===== src/rtl/ex_hazard_ctrl_pkg.sv =====
// Shared types for the LEGv8 EX/MEM hazard controller and the execute-stage operand muxes.
// The optional EX_HAZARD_CTRL_PERF_EN build only affects the top module.
package ex_hazard_ctrl_pkg;

  localparam int REG_W_DEF = 5;
  localparam logic [REG_W_DEF-1:0] ZERO_REG = 5'd31;

  // Shadow pipeline slot indices.
  localparam int SH_EX  = 0;
  localparam int SH_MEM = 1;
  localparam int SH_WB  = 2;

  typedef enum logic [1:0] {
    FWD_RF  = 2'b00,
    FWD_MEM = 2'b01,
    FWD_EX  = 2'b10
  } fwd_sel_t;

  typedef enum logic [1:0] {
    RUN   = 2'b00,
    STALL = 2'b01,
    FLUSH = 2'b10
  } hz_state_t;

  typedef struct packed {
    logic                 valid;
    logic [REG_W_DEF-1:0] rd;
    logic                 reg_write;
    logic                 mem_read;
  } shadow_entry_t;

  // True when the entry is a live register writer targeting src.
  function automatic logic stage_hit(shadow_entry_t e, logic [REG_W_DEF-1:0] src);
    return e.valid && e.reg_write && (e.rd == src);
  endfunction

endpackage


===== src/rtl/hz_fwd_match.sv =====
// Compares one ID source register against the EX and MEM shadow entries and
// returns the operand-forward select; the nearer (EX) stage wins.
module hz_fwd_match
  import ex_hazard_ctrl_pkg::*;
#(
  parameter int REG_W    = 5,
  parameter int ZERO_IDX = 31
) (
  input  logic [REG_W-1:0] src,
  input  logic             src_en,
  input  shadow_entry_t    ex_e,
  input  shadow_entry_t    mem_e,
  output fwd_sel_t         sel
);

  logic live;
  logic ex_hit;
  logic mem_hit;

  // XZR reads as zero, so it never depends on an in-flight writer.
  assign live    = src_en && (src != REG_W'(ZERO_IDX));
  assign ex_hit  = live && stage_hit(ex_e, src);
  assign mem_hit = live && stage_hit(mem_e, src);

  always_comb begin
    sel = FWD_RF;
    if (ex_hit) begin
      sel = FWD_EX;
    end else if (mem_hit) begin
      sel = FWD_MEM;
    end
  end

endmodule


===== src/rtl/ex_hazard_ctrl.sv =====
// Pipeline hazard controller: shadow EX/MEM/WB tracking, registered forwarding,
// load-use stall and taken-branch flush. Define EX_HAZARD_CTRL_PERF_EN for stall/flush counters.
module ex_hazard_ctrl #(
  parameter int REG_W        = 5,
  parameter int ZERO_REG     = 31,
  parameter int FLUSH_CYCLES = 1
`ifdef EX_HAZARD_CTRL_PERF_EN
  ,
  parameter int PERF_W       = 32
`endif
) (
  input  logic             clk,
  input  logic             rst_n,
  input  logic             id_valid,
  input  logic [REG_W-1:0] id_rn,
  input  logic [REG_W-1:0] id_rm,
  input  logic             id_uses_rm,
  input  logic [REG_W-1:0] id_rd,
  input  logic             id_reg_write,
  input  logic             id_mem_read,
  input  logic             pcsrc,
  output logic             stall,
  output logic             flush,
  output logic [1:0]       fwd_a,
  output logic [1:0]       fwd_b,
  output logic [1:0]       state_o
`ifdef EX_HAZARD_CTRL_PERF_EN
  ,
  output logic [PERF_W-1:0] stall_cnt,
  output logic [PERF_W-1:0] flush_cnt
`endif
);

  import ex_hazard_ctrl_pkg::shadow_entry_t;
  import ex_hazard_ctrl_pkg::fwd_sel_t;
  import ex_hazard_ctrl_pkg::hz_state_t;
  import ex_hazard_ctrl_pkg::FWD_RF;
  import ex_hazard_ctrl_pkg::FWD_EX;
  import ex_hazard_ctrl_pkg::RUN;
  import ex_hazard_ctrl_pkg::STALL;
  import ex_hazard_ctrl_pkg::FLUSH;
  import ex_hazard_ctrl_pkg::SH_EX;
  import ex_hazard_ctrl_pkg::SH_MEM;
  import ex_hazard_ctrl_pkg::SH_WB;

  localparam logic [2:0] FLUSH_LOAD = 3'(FLUSH_CYCLES - 1);

  shadow_entry_t stage_q [3];
  hz_state_t     state_q;
  logic [2:0]    flush_left_q;
  logic          flush_q;
  fwd_sel_t      sel_a;
  fwd_sel_t      sel_b;
  fwd_sel_t      fwd_a_q;
  fwd_sel_t      fwd_b_q;
  logic          load_use;
  logic          squash;
  logic          stall_c;
  logic          issue;

  hz_fwd_match #(
    .REG_W    (REG_W),
    .ZERO_IDX (ZERO_REG)
  ) u_match_rn (
    .src    (id_rn),
    .src_en (id_valid),
    .ex_e   (stage_q[SH_EX]),
    .mem_e  (stage_q[SH_MEM]),
    .sel    (sel_a)
  );

  hz_fwd_match #(
    .REG_W    (REG_W),
    .ZERO_IDX (ZERO_REG)
  ) u_match_rm (
    .src    (id_rm),
    .src_en (id_valid && id_uses_rm),
    .ex_e   (stage_q[SH_EX]),
    .mem_e  (stage_q[SH_MEM]),
    .sel    (sel_b)
  );

  // A load in EX feeding either live source needs one bubble; a taken branch
  // (now or still flushing) overrides it.
  assign load_use = stage_q[SH_EX].mem_read && ((sel_a == FWD_EX) || (sel_b == FWD_EX));
  assign squash   = pcsrc || flush_q;
  assign stall_c  = load_use && !squash;
  assign issue    = id_valid && !stall_c && !squash;

  always_ff @(posedge clk or negedge rst_n) begin
    if (!rst_n) begin
      for (int i = SH_EX; i <= SH_WB; i++) begin
        stage_q[i] <= '0;
      end
    end else begin
      for (int i = SH_WB; i > SH_EX; i--) begin
        stage_q[i] <= stage_q[i-1];
      end
      // The instruction leaving EX is younger than the branch; WB is older and kept.
      if (squash) begin
        stage_q[SH_MEM].valid <= 1'b0;
      end
      if (issue) begin
        stage_q[SH_EX].valid     <= 1'b1;
        stage_q[SH_EX].rd        <= id_rd;
        stage_q[SH_EX].reg_write <= id_reg_write;
        stage_q[SH_EX].mem_read  <= id_mem_read;
      end else begin
        stage_q[SH_EX] <= '0;
      end
    end
  end

  // Selects are registered so they line up with the instruction entering EX.
  always_ff @(posedge clk or negedge rst_n) begin
    if (!rst_n) begin
      fwd_a_q <= FWD_RF;
      fwd_b_q <= FWD_RF;
    end else if (issue) begin
      fwd_a_q <= sel_a;
      fwd_b_q <= sel_b;
    end else begin
      fwd_a_q <= FWD_RF;
      fwd_b_q <= FWD_RF;
    end
  end

  always_ff @(posedge clk or negedge rst_n) begin
    if (!rst_n) begin
      state_q      <= RUN;
      flush_left_q <= '0;
      flush_q      <= 1'b0;
    end else begin
      case (state_q)
        RUN: begin
          if (pcsrc) begin
            state_q      <= FLUSH;
            flush_left_q <= FLUSH_LOAD;
            flush_q      <= 1'b1;
          end else if (stall_c) begin
            state_q <= STALL;
          end
        end
        STALL: begin
          if (pcsrc) begin
            state_q      <= FLUSH;
            flush_left_q <= FLUSH_LOAD;
            flush_q      <= 1'b1;
          end else begin
            state_q <= RUN;
          end
        end
        FLUSH: begin
          if (pcsrc) begin
            flush_left_q <= FLUSH_LOAD;
          end else if (flush_left_q == 3'd0) begin
            state_q <= RUN;
            flush_q <= 1'b0;
          end else begin
            flush_left_q <= flush_left_q - 3'd1;
          end
        end
        default: begin
          state_q <= RUN;
          flush_q <= 1'b0;
        end
      endcase
    end
  end

  assign stall   = stall_c;
  assign flush   = flush_q;
  assign fwd_a   = fwd_a_q;
  assign fwd_b   = fwd_b_q;
  assign state_o = state_q;

`ifdef EX_HAZARD_CTRL_PERF_EN
  logic flush_entry;

  assign flush_entry = pcsrc && (state_q != FLUSH);

  always_ff @(posedge clk or negedge rst_n) begin
    if (!rst_n) begin
      stall_cnt <= '0;
      flush_cnt <= '0;
    end else begin
      if (stall_c && (stall_cnt != '1)) begin
        stall_cnt <= stall_cnt + PERF_W'(1);
      end
      if (flush_entry && (flush_cnt != '1)) begin
        flush_cnt <= flush_cnt + PERF_W'(1);
      end
    end
  end
`endif

endmodule


===== config.mk =====
export PLATFORM = ihp-sg13g2
export DESIGN_NAME = ex_hazard_ctrl
export DESIGN_NICKNAME = d
export VERILOG_FILES = /design/src/rtl/ex_hazard_ctrl_pkg.sv /design/src/rtl/hz_fwd_match.sv /design/src/rtl/ex_hazard_ctrl.sv
export SDC_FILE = /design/constraint.sdc
export NUM_CORES = 1
export LEC_CHECK = 0
export BUFFER_PORTS_ARGS = -buffer_cell sg13g2_buf_4
export CORE_MARGIN = 22
export CORE_UTILIZATION = 50
export DETAILED_ROUTE_END_ITERATION = 8
export GPL_ROUTABILITY_DRIVEN = 0
export HOLD_SLACK_MARGIN = 0.1
export PLACE_DENSITY = 0.86
export SETUP_SLACK_MARGIN = 0.4
export SYNTH_ARGS = -nofsm -noshare
export SYNTH_HDL_FRONTEND = slang
export SYNTH_SLANG_ARGS = --single-unit

===== constraint.sdc =====
create_clock -name clk -period 2.5 [get_ports clk]
set_input_delay 0.25 -clock clk [delete_from_list [all_inputs] [get_ports clk]]
set_output_delay 0.25 -clock clk [all_outputs]
set_load 0.01 [all_outputs]

==> report_table.html, run 1 <==
<table>
<tr><th>Metric</th><th>Value</th></tr>
<tr><th colspan="2">Route</th></tr>
<tr><td>Total Metal4 wirelength after detailed routing</td><td>between 50 and 60 um</td></tr>
<tr><td>Final WL</td><td>slightly below 4 mm</td></tr>
<tr><td>Number of detailed-route iterations in the first pass</td><td>4</td></tr>
<tr><td>Wirelength per Cell</td><td>between 20 and 25 um</td></tr>
<tr><td>Detail Route Antenna Nets</td><td>0</td></tr>
<tr><td>Via density per instance</td><td>5.98</td></tr>
<tr><td>Total number of vias</td><td>roughly 960</td></tr>
<tr><td>DRT iter0 DRCs</td><td>63</td></tr>
<tr><td>Routed Metal3 length</td><td>between 1.5 and 2 mm</td></tr>
<tr><td>DRC Markers</td><td>0</td></tr>
<tr><td>Metal2 routed wirelength after detailed routing</td><td>~2.4 mm</td></tr>
<tr><th colspan="2">Min path</th></tr>
<tr><td>Hold/Removal Path Class</td><td>in2reg</td></tr>
<tr><th colspan="2">Global routing</th></tr>
<tr><td>Tot GR Track Use</td><td>4.77%</td></tr>
<tr><td>Global-route wire length before repair</td><td>~6.5 mm</td></tr>
<tr><td>Pin count of the biggest net entering global routing</td><td>9</td></tr>
<tr><td>Number of global-route vias before repair</td><td>1031</td></tr>
<tr><td>Antenna violations before repair</td><td>0</td></tr>
<tr><td>Leftover overflow at the end of global routing</td><td>0</td></tr>
<tr><th colspan="2">Worst setup path</th></tr>
<tr><td>Crit. End Element</td><td>output pin</td></tr>
<tr><td>Crit path buf inv count</td><td>1</td></tr>
<tr><td>Largest stage delay on the critical path</td><td>between 0.2 and 0.3 ns</td></tr>
<tr><td>Critical path start-end classification</td><td>reg2out</td></tr>
<tr><td>Worst Path Required</td><td>between 2 and 2.5 ns</td></tr>
<tr><td>Startpoint kind of the worst setup timing path</td><td>flip-flop</td></tr>
<tr><td>Crit path cell chain</td><td>xor2_1 &gt; nor4_2 &gt; nand4_1 &gt; nand2_2 &gt; and3_1 &gt; buf_4</td></tr>
<tr><td>Slowest library cell on the worst path</td><td>nand4_1</td></tr>
<tr><td>Top cell family by delay on the critical path</td><td>simple AND/OR/NAND/NOR gates</td></tr>
<tr><td>Max Fanout on Critical Path</td><td>3</td></tr>
<tr><td>Endpoint arrival time on the critical path</td><td>1.28 ns</td></tr>
<tr><th colspan="2">Synth</th></tr>
<tr><td>Yosys top cell area share</td><td>a little under three fifths</td></tr>
<tr><td>Mean post-synth cell area</td><td>around 19 um2</td></tr>
<tr><td>Fraction of the yosys area taken by sequential cells</td><td>55.7%</td></tr>
<tr><td>Area contributors post-synth</td><td>dfrbpq_1 (56%), xor2_1 (8.6%), a21oi_1 (6.6%)</td></tr>
<tr><td>Flip-flop and latch count after synthesis</td><td>25</td></tr>
<tr><td>Most frequent cells after synthesis</td><td>dfrbpq_1 (25), a21oi_1 (16), nand3_1 (13), xor2_1 (13), xnor2_1 (7)</td></tr>
<tr><td>Number of distinct standard cells referenced by the synthesized netlist</td><td>23</td></tr>
<tr><td>Flip-flop cell with the highest count after synthesis</td><td>dfrbpq_1</td></tr>
<tr><td>Number of instances in the synthesized netlist</td><td>118</td></tr>
<tr><td>Mapped Nets</td><td>140</td></tr>
<tr><td>Total standard cell area after synthesis</td><td>~2200 um2</td></tr>
<tr><td>Cell with the most instances after synthesis</td><td>dfrbpq_1</td></tr>
<tr><td>Count of synthesis-stage warnings from yosys</td><td>1</td></tr>
<tr><td>Largest area contributor in the netlist</td><td>dfrbpq_1</td></tr>
<tr><th colspan="2">Timing</th></tr>
<tr><td>Finish-stage setup viols</td><td>0</td></tr>
<tr><td>Final worst-path cycle share</td><td>a little over 60%</td></tr>
<tr><td>Worst rel slew slack</td><td>91.5%</td></tr>
<tr><td>Minimum period implied by the final worst setup slack</td><td>roughly 1.5 ns</td></tr>
<tr><td>Slew @ Worst Pin</td><td>0.214 ns</td></tr>
<tr><td>Upper clock frequency limit</td><td>between 600 and 700 MHz</td></tr>
<tr><td>Pins over their fanout limit</td><td>0</td></tr>
<tr><td>Number of pins exceeding their max-slew limit in the final report</td><td>0</td></tr>
<tr><td>Final Hold Violating Endpoints</td><td>0</td></tr>
<tr><td>Unrepaired setup endpoints after global routing</td><td>false</td></tr>
<tr><td>Final TNS setup</td><td>0 ns</td></tr>
<tr><td>Setup clock skew after layout</td><td>between 0.007 and 0.008 ns</td></tr>
<tr><th colspan="2">Floorplanning</th></tr>
<tr><td>Overall die height</td><td>~110 um</td></tr>
<tr><td>Die boundary width</td><td>around 110 um</td></tr>
<tr><td>Number of tap cells added at floorplan</td><td>0</td></tr>
<tr><td>Die Outline Area</td><td>12200 um2</td></tr>
<tr><td>Area of the placeable core</td><td>about 4200 um2</td></tr>
<tr><td>I/O pin cnt</td><td>30</td></tr>
<tr><td># rows</td><td>17</td></tr>
<tr><td>Effective utilization at floorplan</td><td>52.0%</td></tr>
<tr><th colspan="2">Placement</th></tr>
<tr><td>Number of placed cells counting well taps</td><td>152</td></tr>
<tr><td>Number of buffers added on ports</td><td>29</td></tr>
<tr><td>Detail Placement HPWL</td><td>3.30 mm</td></tr>
<tr><th colspan="2">Clock tree</th></tr>
<tr><td>Clock H-tree levels</td><td>2</td></tr>
<tr><td>Buffer type at the clock tree root</td><td>buf_2</td></tr>
<tr><td>Total clock sinks</td><td>25</td></tr>
<tr><td>Post-CTS clock slew at the launch and capture registers of the worst setup and hold paths</td><td>0.07 ns</td></tr>
<tr><td>Gates resized, CTS repair</td><td>0</td></tr>
<tr><td>Inserted Clock Buffers</td><td>5</td></tr>
<tr><td>CTS tree</td><td>done</td></tr>
<tr><td>Count of buffers added by post-CTS timing repair for setup</td><td>0</td></tr>
<tr><td>Hold buffers post-CTS</td><td>0</td></tr>
<tr><td>Clock latency on the worst-skew pair</td><td>0.20 ns</td></tr>
<tr><td>Maximum buffer depth of the clock tree</td><td>2</td></tr>
<tr><th colspan="2">Pwr</th></tr>
<tr><td>Worst-case vdd ir drop</td><td>roughly 0.0035 V</td></tr>
<tr><td>Static leakage</td><td>0.111 uW</td></tr>
<tr><td>Total power density per cell area</td><td>between 200 and 300 nW/um2</td></tr>
<tr><th colspan="2">Layout</th></tr>
<tr><td>Layout area overhead</td><td>23.6%</td></tr>
<tr><td>Cell Count, Final, Fillers Out</td><td>160</td></tr>
<tr><td>Fraction of layout instances using a drive strength above 1</td><td>between 20% and 30%</td></tr>
<tr><td>Final net count</td><td>181</td></tr>
<tr><td>Antenna Diode Count</td><td>0</td></tr>
<tr><th colspan="2">Run status</th></tr>
<tr><td>Run status</td><td>complete, no violations</td></tr>
<tr><th colspan="2">Run</th></tr>
<tr><td>Max-cap viol count</td><td>0</td></tr>
</table>
## placed cells by master (no fill, tap or decap)
cell,Yosys,final
xnor2_1,7,7
nor2_1,4,4
nand2b_1,2,2
buf_1,3,8
buf_2,0,5
a22oi_1,1,1
nand2_2,1,1
nor3_1,6,6
buf_4,0,29
or2_1,1,1
and3_1,1,1
and2_1,3,3
nand2_1,2,2
nor4_1,3,3
nand3_1,13,13
a21oi_1,16,16
nand4_1,5,5
nand3b_1,2,2
o21ai_1,2,2
inv_1,5,8
and4_1,1,1
nor4_2,1,1
dfrbpq_1,25,25
and4_2,1,1
xor2_1,13,13
## tightest hold or removal path, delay by kind of cell
family	cells	cell delay, ns
buffers and inverters	1	0.06
AND/OR/NAND/NOR	1	0.04
AO/OA/AOI/OAI	1	0.03
## layer usage
layer	track usage (%)	vias to the layer above	part of all wire (%)
Metal5	0	-	0
Metal3	6.64	17	39
Metal4	0	0	1.4
Metal2	13.3	421	60
Metal1	-	519	-
## sequential cells by signal (all words and copies together), names as in the netlist
name,flops
flush,1
flush_left_q,3
fwd_a,2
fwd_b,2
stage_q,15
state_o,2
## where the power goes
group	internal (uW)	total [uW]	switching, uW
combinational	33.0	62.8	29.8
sequential	548	553	5.26
clock	43.8	123	78.8
## path summary, 6_finish.rpt
check	start	to	slack, ns	cells past startpoint
max	stage_q[21]	stall	0.97	6
min in group asynchronous	rst_n	stage_q[17]	0.25	1
min reg2reg	stage_q[17]	stage_q[9]	0.23	0
max reg2reg	stage_q[21]	state_o[0]	1.19	6
min	id_rd[4]	stage_q[22]	0.19	3
max in group asynchronous	rst_n	stage_q[20]	1.97	2
## area by class of cell
cell class	instances	area, um2
multi-input cells	85	924
inverters	5	27.2
clock buffers	5	45.4
flip-flops and latches	25	1220
clock inverters	3	16.3
repair buffers	37	479
fillers	210	1510
## cell families (layout without fill, tap and decap cells)
family          after synthesis  in the layout  synth area share (%)
simple gates                 46             46                  20.9
xor+xnor                     20             20                  13.2
compound gates               19             19                  7.93
flops                        25             25                  55.7
buf+inv                       8             50                  2.23
## per-stage QoR
step | power (uW) | cell area, um2 | setup slack, ns | hold slack [ns] | util (%)
2_1_floorplan | 588 | 2200 | 1.27 | 0.192 | -
3_3_place_gp | 624 | 2650 | 1.10 | 0.194 | 62.8
3_5_place_dp | 627 | 2650 | 1.08 | 0.201 | 62.8
6_report | 738 | 2720 | 0.966 | 0.194 | 64.3
5_1_grt | 759 | 2720 | 0.892 | 0.183 | 64.3
4_1_cts | 742 | 2720 | 0.968 | 0.191 | 64.3
Note: power is estimated with default switching activity, not from simulation.
==> run 2, diff against run 1 <==
==> constraint.sdc (replaced) <==
create_clock -name clk -period 1.59 [get_ports clk]
set_input_delay 0.159 -clock clk [delete_from_list [all_inputs] [get_ports clk]]
set_output_delay 0.159 -clock clk [all_outputs]
set_load 0.01 [all_outputs]
==> report_table.html, run 2 (same netlist as run 1, synthesis figures left out) <==
<table>
<tr><th>Metric</th><th>Value</th></tr>
<tr><th colspan="2">Pwr</th></tr>
<tr><td>Fraction of power spent switching nets</td><td>15.8%</td></tr>
<tr><td>Internal power summed over all cells</td><td>around 990 uW</td></tr>
<tr><td>Proportion of power drawn by combinational gates</td><td>under 10%</td></tr>
<tr><td>Worst-case vdd ir drop</td><td>0.00642 V</td></tr>
<tr><td>Clk network pwr share</td><td>about 17%</td></tr>
<tr><td>Static leakage</td><td>about 0.11 uW</td></tr>
<tr><td>Overall power after layout</td><td>approximately 1200 uW</td></tr>
<tr><td>Total power density per cell area</td><td>399 nW/um2</td></tr>
<tr><td>Portion of total power attributed to sequential cells</td><td>between 70% and 80%</td></tr>
<tr><td>Switching power</td><td>approximately 190 uW</td></tr>
<tr><th colspan="2">Min path</th></tr>
<tr><td>Hold/Removal Path Class</td><td>in2reg</td></tr>
<tr><th colspan="2">Route</th></tr>
<tr><td>Final WL</td><td>4.66 mm</td></tr>
<tr><td>Detail Route Antenna Nets</td><td>0</td></tr>
<tr><td>DRC Markers</td><td>0</td></tr>
<tr><td>Wirelength per Cell</td><td>26.3 um</td></tr>
<tr><td>Routed Metal3 length</td><td>1.66 mm</td></tr>
<tr><td>Metal2 routed wirelength after detailed routing</td><td>2.82 mm</td></tr>
<tr><td>Via density per instance</td><td>between 6 and 7</td></tr>
<tr><td>Total number of vias</td><td>between 1000 and 1500</td></tr>
<tr><td>DRT iter0 DRCs</td><td>56</td></tr>
<tr><td>Number of detailed-route iterations in the first pass</td><td>4</td></tr>
<tr><td>Total Metal4 wirelength after detailed routing</td><td>approximately 180 um</td></tr>
<tr><th colspan="2">Floorplanning</th></tr>
<tr><td># rows</td><td>17</td></tr>
<tr><td>Area of the placeable core</td><td>between 4000 and 5000 um2</td></tr>
<tr><td>Die Outline Area</td><td>12200 um2</td></tr>
<tr><td>I/O pin cnt</td><td>30</td></tr>
<tr><td>Number of tap cells added at floorplan</td><td>0</td></tr>
<tr><td>Die boundary width</td><td>110 um</td></tr>
<tr><td>Overall die height</td><td>approximately 110 um</td></tr>
<tr><td>Effective utilization at floorplan</td><td>52.0%</td></tr>
<tr><th colspan="2">Worst setup path</th></tr>
<tr><td>Worst Path Required</td><td>1.66 ns</td></tr>
<tr><td>Start point of the critical path</td><td>stage_q[19]</td></tr>
<tr><td>Critical path start-end classification</td><td>reg2reg</td></tr>
<tr><td>Startpoint kind of the worst setup timing path</td><td>flip-flop</td></tr>
<tr><td>Endpoint arrival time on the critical path</td><td>about 1.5 ns</td></tr>
<tr><td>Capture point of the worst path</td><td>fwd_a[1]</td></tr>
<tr><td>Crit. End Element</td><td>flip-flop</td></tr>
<tr><td>Worst R2R End</td><td>fwd_a[1]</td></tr>
<tr><td>Max Fanout on Critical Path</td><td>3</td></tr>
<tr><td>Worst setup slack for register-to-register paths</td><td>roughly 0.16 ns</td></tr>
<tr><td>Startpoint of the worst-slack reg-to-reg timing path</td><td>stage_q[19]</td></tr>
<tr><td>Worst Reg2Reg Path Length in Cells</td><td>11</td></tr>
<tr><th colspan="2">Clock tree</th></tr>
<tr><td>Clock latency on the worst-skew pair</td><td>0.20 ns</td></tr>
<tr><td>CTS tree</td><td>done</td></tr>
<tr><td>Total clock sinks</td><td>25</td></tr>
<tr><td>Inserted Clock Buffers</td><td>5</td></tr>
<tr><td>Maximum buffer depth of the clock tree</td><td>2</td></tr>
<tr><td>Post-CTS clock slew at the launch and capture registers of the worst setup and hold paths</td><td>~0.08 ns</td></tr>
<tr><td>Clock H-tree levels</td><td>2</td></tr>
<tr><td>Buffer type at the clock tree root</td><td>buf_2</td></tr>
<tr><th colspan="2">Timing</th></tr>
<tr><td>Final TNS setup</td><td>0 ns</td></tr>
<tr><td>Upper clock frequency limit</td><td>about 700 MHz</td></tr>
<tr><td>Slew @ Worst Pin</td><td>0.231 ns</td></tr>
<tr><td>Setup clock skew after layout</td><td>approximately 0.01 ns</td></tr>
<tr><td>Pins over their fanout limit</td><td>0</td></tr>
<tr><td>Number of pins exceeding their max-slew limit in the final report</td><td>0</td></tr>
<tr><td>Final worst-path cycle share</td><td>approximately 90%</td></tr>
<tr><td>Final Hold Violating Endpoints</td><td>0</td></tr>
<tr><td>Worst rel slew slack</td><td>90.8%</td></tr>
<tr><td>Minimum period implied by the final worst setup slack</td><td>1.43 ns</td></tr>
<tr><td>Finish-stage setup viols</td><td>0</td></tr>
<tr><td>Unrepaired setup endpoints after global routing</td><td>true</td></tr>
<tr><th colspan="2">Global routing</th></tr>
<tr><td>Tot GR Track Use</td><td>roughly 5.4%</td></tr>
<tr><td>Antenna violations before repair</td><td>0</td></tr>
<tr><td>Leftover overflow at the end of global routing</td><td>0</td></tr>
<tr><td>Number of global-route vias before repair</td><td>~1100</td></tr>
<tr><td>Pin count of the biggest net entering global routing</td><td>9</td></tr>
<tr><td>Global-route wire length before repair</td><td>a little over 7 mm</td></tr>
<tr><th colspan="2">Placement</th></tr>
<tr><td>Number of placed cells counting well taps</td><td>between 150 and 200</td></tr>
<tr><td>Area of placed instances</td><td>~2700 um2</td></tr>
<tr><td>Number of buffers added on ports</td><td>29</td></tr>
<tr><td>Detail Placement HPWL</td><td>between 3 and 4 mm</td></tr>
<tr><th colspan="2">Layout</th></tr>
<tr><td>Cell Count, Final, Fillers Out</td><td>177</td></tr>
<tr><td>Flip-flop count of the largest register, all copies and words added</td><td>15</td></tr>
<tr><td>Antenna Diode Count</td><td>0</td></tr>
<tr><td>Leading cell types in the layout, fill and taps excluded</td><td>buf_4 (28), dfrbpq_1 (22), a21oi_1 (16), buf_1 (16)</td></tr>
<tr><td>Largest register by flop count</td><td>stage_q</td></tr>
<tr><td>Registers with the most flip-flops</td><td>stage_q: 15 flops, flush_left_q: 3 flops</td></tr>
<tr><td>Final net count</td><td>approximately 200</td></tr>
<tr><td>Layout area overhead</td><td>33.9%</td></tr>
<tr><td>Fraction of layout instances using a drive strength above 1</td><td>a little over a quarter</td></tr>
<tr><td>Post-route standard cell area excluding fillers</td><td>a little under 3000 um2</td></tr>
<tr><td>Most common library cell in the layout ignoring fill and taps</td><td>buf_4</td></tr>
<tr><th colspan="2">Run status</th></tr>
<tr><td>Run status</td><td>complete, no violations</td></tr>
<tr><th colspan="2">Run</th></tr>
<tr><td>Max-cap viol count</td><td>0</td></tr>
</table>
run 2: worst min-delay path by stage:
stage,from,end,slack [ns],cells past startpoint
floorplan,stage_q[17],stage_q[9],0.19,0
global placement,stage_q[17],stage_q[9],0.20,0
detailed placement,stage_q[17],stage_q[9],0.20,0
CTS,id_rd[4],stage_q[22],0.10,3
global route,id_rd[2],stage_q[20],0.10,3
finish,id_rd[0],stage_q[18],0.11,3
run 2: layer usage:
| layer | up-vias | part of all wire, % | GRT usage, % |
|---|---|---|---|
| Metal1 | 554 | - | - |
| Metal2 | 475 | 61 | 15.6 |
| Metal3 | 44 | 36 | 6.81 |
| Metal4 | 0 | 3.9 | 0.318 |
| Metal5 | - | 0 | 0 |
run 2: critical path, stage by stage (launching register included):
cell and delay, ns:
dfrbpq_2 0.22, xor2_1 0.11, nor4_2 0.18, nand4_1 0.19, buf_1 0.11, buf_2 0.08
buf_1 0.07, buf_1 0.07, buf_1 0.07, buf_1 0.07, buf_2 0.08, nor3_2 0.06
run 2: power by group through the flow:
stage	combinational, uW	clock [uW]	sequential [uW]
floorplan	38.5	0	887
global placement	94.4	0	886
detailed placement	99.3	0	887
CTS	103	201	870
global route	117	222	870
finish	109	193	872
run 2: metrics by stage:
step | worst slack (ns) | utilization [%] | hold slack [ns]
after floorplan | 0.516 | - | 0.192
after global placement | 0.369 | 62.8 | 0.195
after detailed placement | 0.349 | 62.8 | 0.199
after CTS | 0.249 | 67.2 | 0.101
after global routing | 0.0711 | 69.6 | 0.101
final | 0.155 | 69.6 | 0.111
run 2: final cells by class:
type	count	area, um2
clock buffer	5	45.4
clock inverter	3	16.3
fill	181	1280
inverter	5	27.2
multi-input combinational	85	938
sequential	25	1230
timing repair buffer	54	686
run 2: timing repair:
action,CTS,global route
resized for setup,6,8
hold buffers,2,2
setup buffers,10,3
endpoints found under the setup margin,9,12
cloned,0,0
endpoints found under the hold margin,2,2
pin swaps,5,3
==> run 3, diff against run 2 <==
--- a/config.mk
+++ b/config.mk
@@ -8,6 +8,7 @@
 export BUFFER_PORTS_ARGS = -buffer_cell sg13g2_buf_4
 export CORE_MARGIN = 22
 export CORE_UTILIZATION = 50
+export CTS_BUF_LIST = sg13g2_buf_8
 export DETAILED_ROUTE_END_ITERATION = 8
 export GPL_ROUTABILITY_DRIVEN = 0
 export HOLD_SLACK_MARGIN = 0.1
==> report_table.html, run 3 (same netlist as run 1, synthesis figures left out) <==
<table>
<tr><th>Metric</th><th>Value</th></tr>
<tr><th colspan="2">Run</th></tr>
<tr><td>Max-cap viol count</td><td>0</td></tr>
<tr><th colspan="2">Floorplanning</th></tr>
<tr><td>I/O pin cnt</td><td>30</td></tr>
<tr><td>Die Outline Area</td><td>~12000 um2</td></tr>
<tr><td>Die boundary width</td><td>approximately 110 um</td></tr>
<tr><td># rows</td><td>17</td></tr>
<tr><td>Number of tap cells added at floorplan</td><td>0</td></tr>
<tr><td>Area of the placeable core</td><td>roughly 4200 um2</td></tr>
<tr><td>Overall die height</td><td>between 100 and 150 um</td></tr>
<tr><td>Effective utilization at floorplan</td><td>52.0%</td></tr>
<tr><th colspan="2">Pwr</th></tr>
<tr><td>Total power density per cell area</td><td>between 400 and 500 nW/um2</td></tr>
<tr><td>Static leakage</td><td>approximately 0.11 uW</td></tr>
<tr><td>Worst-case vdd ir drop</td><td>approximately 0.0049 V</td></tr>
<tr><th colspan="2">Placement</th></tr>
<tr><td>Number of buffers added on ports</td><td>29</td></tr>
<tr><td>Detail Placement HPWL</td><td>between 3 and 4 mm</td></tr>
<tr><td>Post-Place Worst Slack</td><td>0.349 ns</td></tr>
<tr><th colspan="2">Layout</th></tr>
<tr><td>Leading cell types in the layout, fill and taps excluded</td><td>buf_4 (28), dfrbpq_1 (22), a21oi_1 (16)</td></tr>
<tr><td>Antenna Diode Count</td><td>0</td></tr>
<tr><td>Largest register by flop count</td><td>stage_q</td></tr>
<tr><td>Fraction of layout instances using a drive strength above 1</td><td>about a quarter</td></tr>
<tr><td>Core Util, Final</td><td>roughly 68%</td></tr>
<tr><td>Register area</td><td>between 1000 and 1500 um2</td></tr>
<tr><td>Most common library cell in the layout ignoring fill and taps</td><td>buf_4</td></tr>
<tr><td>Area used by multi-input combinational logic</td><td>approximately 900 um2</td></tr>
<tr><td>Flip-flop count of the largest register, all copies and words added</td><td>15</td></tr>
<tr><td>Final net count</td><td>between 150 and 200</td></tr>
<tr><td>Count of fill cells added during filler insertion</td><td>~180</td></tr>
<tr><td>Registers with the most flip-flops</td><td>stage_q: 15 flops, flush_left_q: 3 flops</td></tr>
<tr><td>Layout area overhead</td><td>31.5%</td></tr>
<tr><th colspan="2">Worst setup path</th></tr>
<tr><td>Worst Path Required</td><td>1.43 ns</td></tr>
<tr><td>Max Fanout on Critical Path</td><td>3</td></tr>
<tr><td>Critical path start-end classification</td><td>reg2out</td></tr>
<tr><td>Crit. End Element</td><td>output pin</td></tr>
<tr><td>Endpoint arrival time on the critical path</td><td>1.13 ns</td></tr>
<tr><td>Startpoint of the worst-slack reg-to-reg timing path</td><td>stage_q[21]</td></tr>
<tr><td>Startpoint kind of the worst setup timing path</td><td>flip-flop</td></tr>
<tr><td>Start point of the critical path</td><td>stage_q[21]</td></tr>
<tr><th colspan="2">Clock tree</th></tr>
<tr><td>Post-CTS clock slew at the launch and capture registers of the worst setup and hold paths</td><td>approximately 0.03 ns</td></tr>
<tr><td>Clock latency on the worst-skew pair</td><td>0.14 ns</td></tr>
<tr><td>Clock H-tree levels</td><td>2</td></tr>
<tr><td>CTS tree</td><td>done</td></tr>
<tr><td>Buffer type at the clock tree root</td><td>buf_8</td></tr>
<tr><td>Maximum buffer depth of the clock tree</td><td>2</td></tr>
<tr><td>Total clock sinks</td><td>25</td></tr>
<tr><td>Inserted Clock Buffers</td><td>5</td></tr>
<tr><th colspan="2">Timing</th></tr>
<tr><td>Setup clock skew after layout</td><td>around 0.0023 ns</td></tr>
<tr><td>Upper clock frequency limit</td><td>between 700 and 800 MHz</td></tr>
<tr><td>Final Hold Violating Endpoints</td><td>0</td></tr>
<tr><td>Pins over their fanout limit</td><td>0</td></tr>
<tr><td>Final TNS setup</td><td>0 ns</td></tr>
<tr><td>Slew @ Worst Pin</td><td>0.228 ns</td></tr>
<tr><td>Finish-stage setup viols</td><td>0</td></tr>
<tr><td>Final worst-path cycle share</td><td>80.9%</td></tr>
<tr><td>Minimum period implied by the final worst setup slack</td><td>around 1.3 ns</td></tr>
<tr><td>Unrepaired setup endpoints after global routing</td><td>true</td></tr>
<tr><td>Number of pins exceeding their max-slew limit in the final report</td><td>0</td></tr>
<tr><td>Worst rel slew slack</td><td>between 90 and 100%</td></tr>
<tr><td>Least setup slack across all paths after layout</td><td>~0.30 ns</td></tr>
<tr><td>Min Hold Slack</td><td>0.167 ns</td></tr>
<tr><th colspan="2">Route</th></tr>
<tr><td>Metal2 routed wirelength after detailed routing</td><td>2.77 mm</td></tr>
<tr><td>Total Metal4 wirelength after detailed routing</td><td>about 100 um</td></tr>
<tr><td>Wirelength per Cell</td><td>approximately 27 um</td></tr>
<tr><td>Total number of vias</td><td>around 1000</td></tr>
<tr><td>Detail Route Antenna Nets</td><td>0</td></tr>
<tr><td>Number of detailed-route iterations in the first pass</td><td>4</td></tr>
<tr><td>DRT iter0 DRCs</td><td>between 60 and 70</td></tr>
<tr><td>DRC Markers</td><td>0</td></tr>
<tr><td>Via density per instance</td><td>6.22</td></tr>
<tr><td>Final WL</td><td>4.50 mm</td></tr>
<tr><td>Routed Metal3 length</td><td>approximately 1.6 mm</td></tr>
<tr><th colspan="2">Global routing</th></tr>
<tr><td>Number of global-route vias before repair</td><td>about 1100</td></tr>
<tr><td>Pin count of the biggest net entering global routing</td><td>9</td></tr>
<tr><td>Leftover overflow at the end of global routing</td><td>0</td></tr>
<tr><td>Tot GR Track Use</td><td>slightly above 5%</td></tr>
<tr><td>Global-route wire length before repair</td><td>between 6 and 7 mm</td></tr>
<tr><td>Antenna violations before repair</td><td>0</td></tr>
<tr><th colspan="2">Min path</th></tr>
<tr><td>Hold path start</td><td>id_rd[1]</td></tr>
<tr><td>Hold/Removal Path Class</td><td>in2reg</td></tr>
<tr><th colspan="2">Run status</th></tr>
<tr><td>Run status</td><td>complete, no violations</td></tr>
</table>
## run 3: changes by cell type in the layout (fill, tap and decap cells not counted), sizes merged
cell,delta
dlygate4sd3,-4
buf,-6
## run 3: critical path: stages, from the launching register on
cell and delay (ns):
dfrbpq_2 0.19, xor2_1 0.10, nor4_2 0.20, nand4_1 0.20, nand2_2 0.07, and3_1 0.14
buf_8 0.08
## run 3: final timing paths
| check | end | slack (ns) | cells past startpoint |
|---|---|---|---|
| max reg2reg | state_o[0] | 0.39 | 7 |
| min in group asynchronous | stage_q[16] | 0.21 | 1 |
| min reg2reg | stage_q[9] | 0.22 | 0 |
| max in group asynchronous | fwd_b[1] | 1.09 | 2 |
| min | stage_q[19] | 0.17 | 3 |
| max | stall | 0.30 | 6 |
## run 3: layer usage
| metal | share of wire [%] | up-vias | track usage (%) |
|---|---|---|---|
| Metal1 | - | 536 | - |
| Metal2 | 62 | 471 | 15.1 |
| Metal5 | 0 | - | 0 |
| Metal4 | 2.3 | 0 | 0 |
| Metal3 | 36 | 32 | 6.78 |
## run 3: where the power goes
| part | switching (uW) | internal, uW |
|---|---|---|
| combinational | 50.2 | 52.8 |
| sequential | 9.58 | 872 |
| clock | 150 | 238 |
| total | 210 | 1160 |
## run 3: what timing repair did
item,4_1_cts,5_1_grt
hold buffers,0,0
resized for setup,4,6
setup buffers,3,4
pin swaps,4,3
endpoints found under the setup margin,9,10
gates cloned,0,0
## run 3: layout make-up
cell class	count	area share [%]
flip-flops and latches	25	42.6
repair buffers	44	19.8
inverters	5	0.942
multi-input cells	85	32.1
clock buffers	5	4.08
clock inverters	3	0.565
## run 3: through the flow
stage          instances  total power [uW]  cell area (um2)
2_1_floorplan        118               925             2200
3_3_place_gp         152               981             2650
3_5_place_dp         152               986             2650
4_1_cts              163              1370             2820
5_1_grt              167              1410             2890
6_report             167              1370             2890
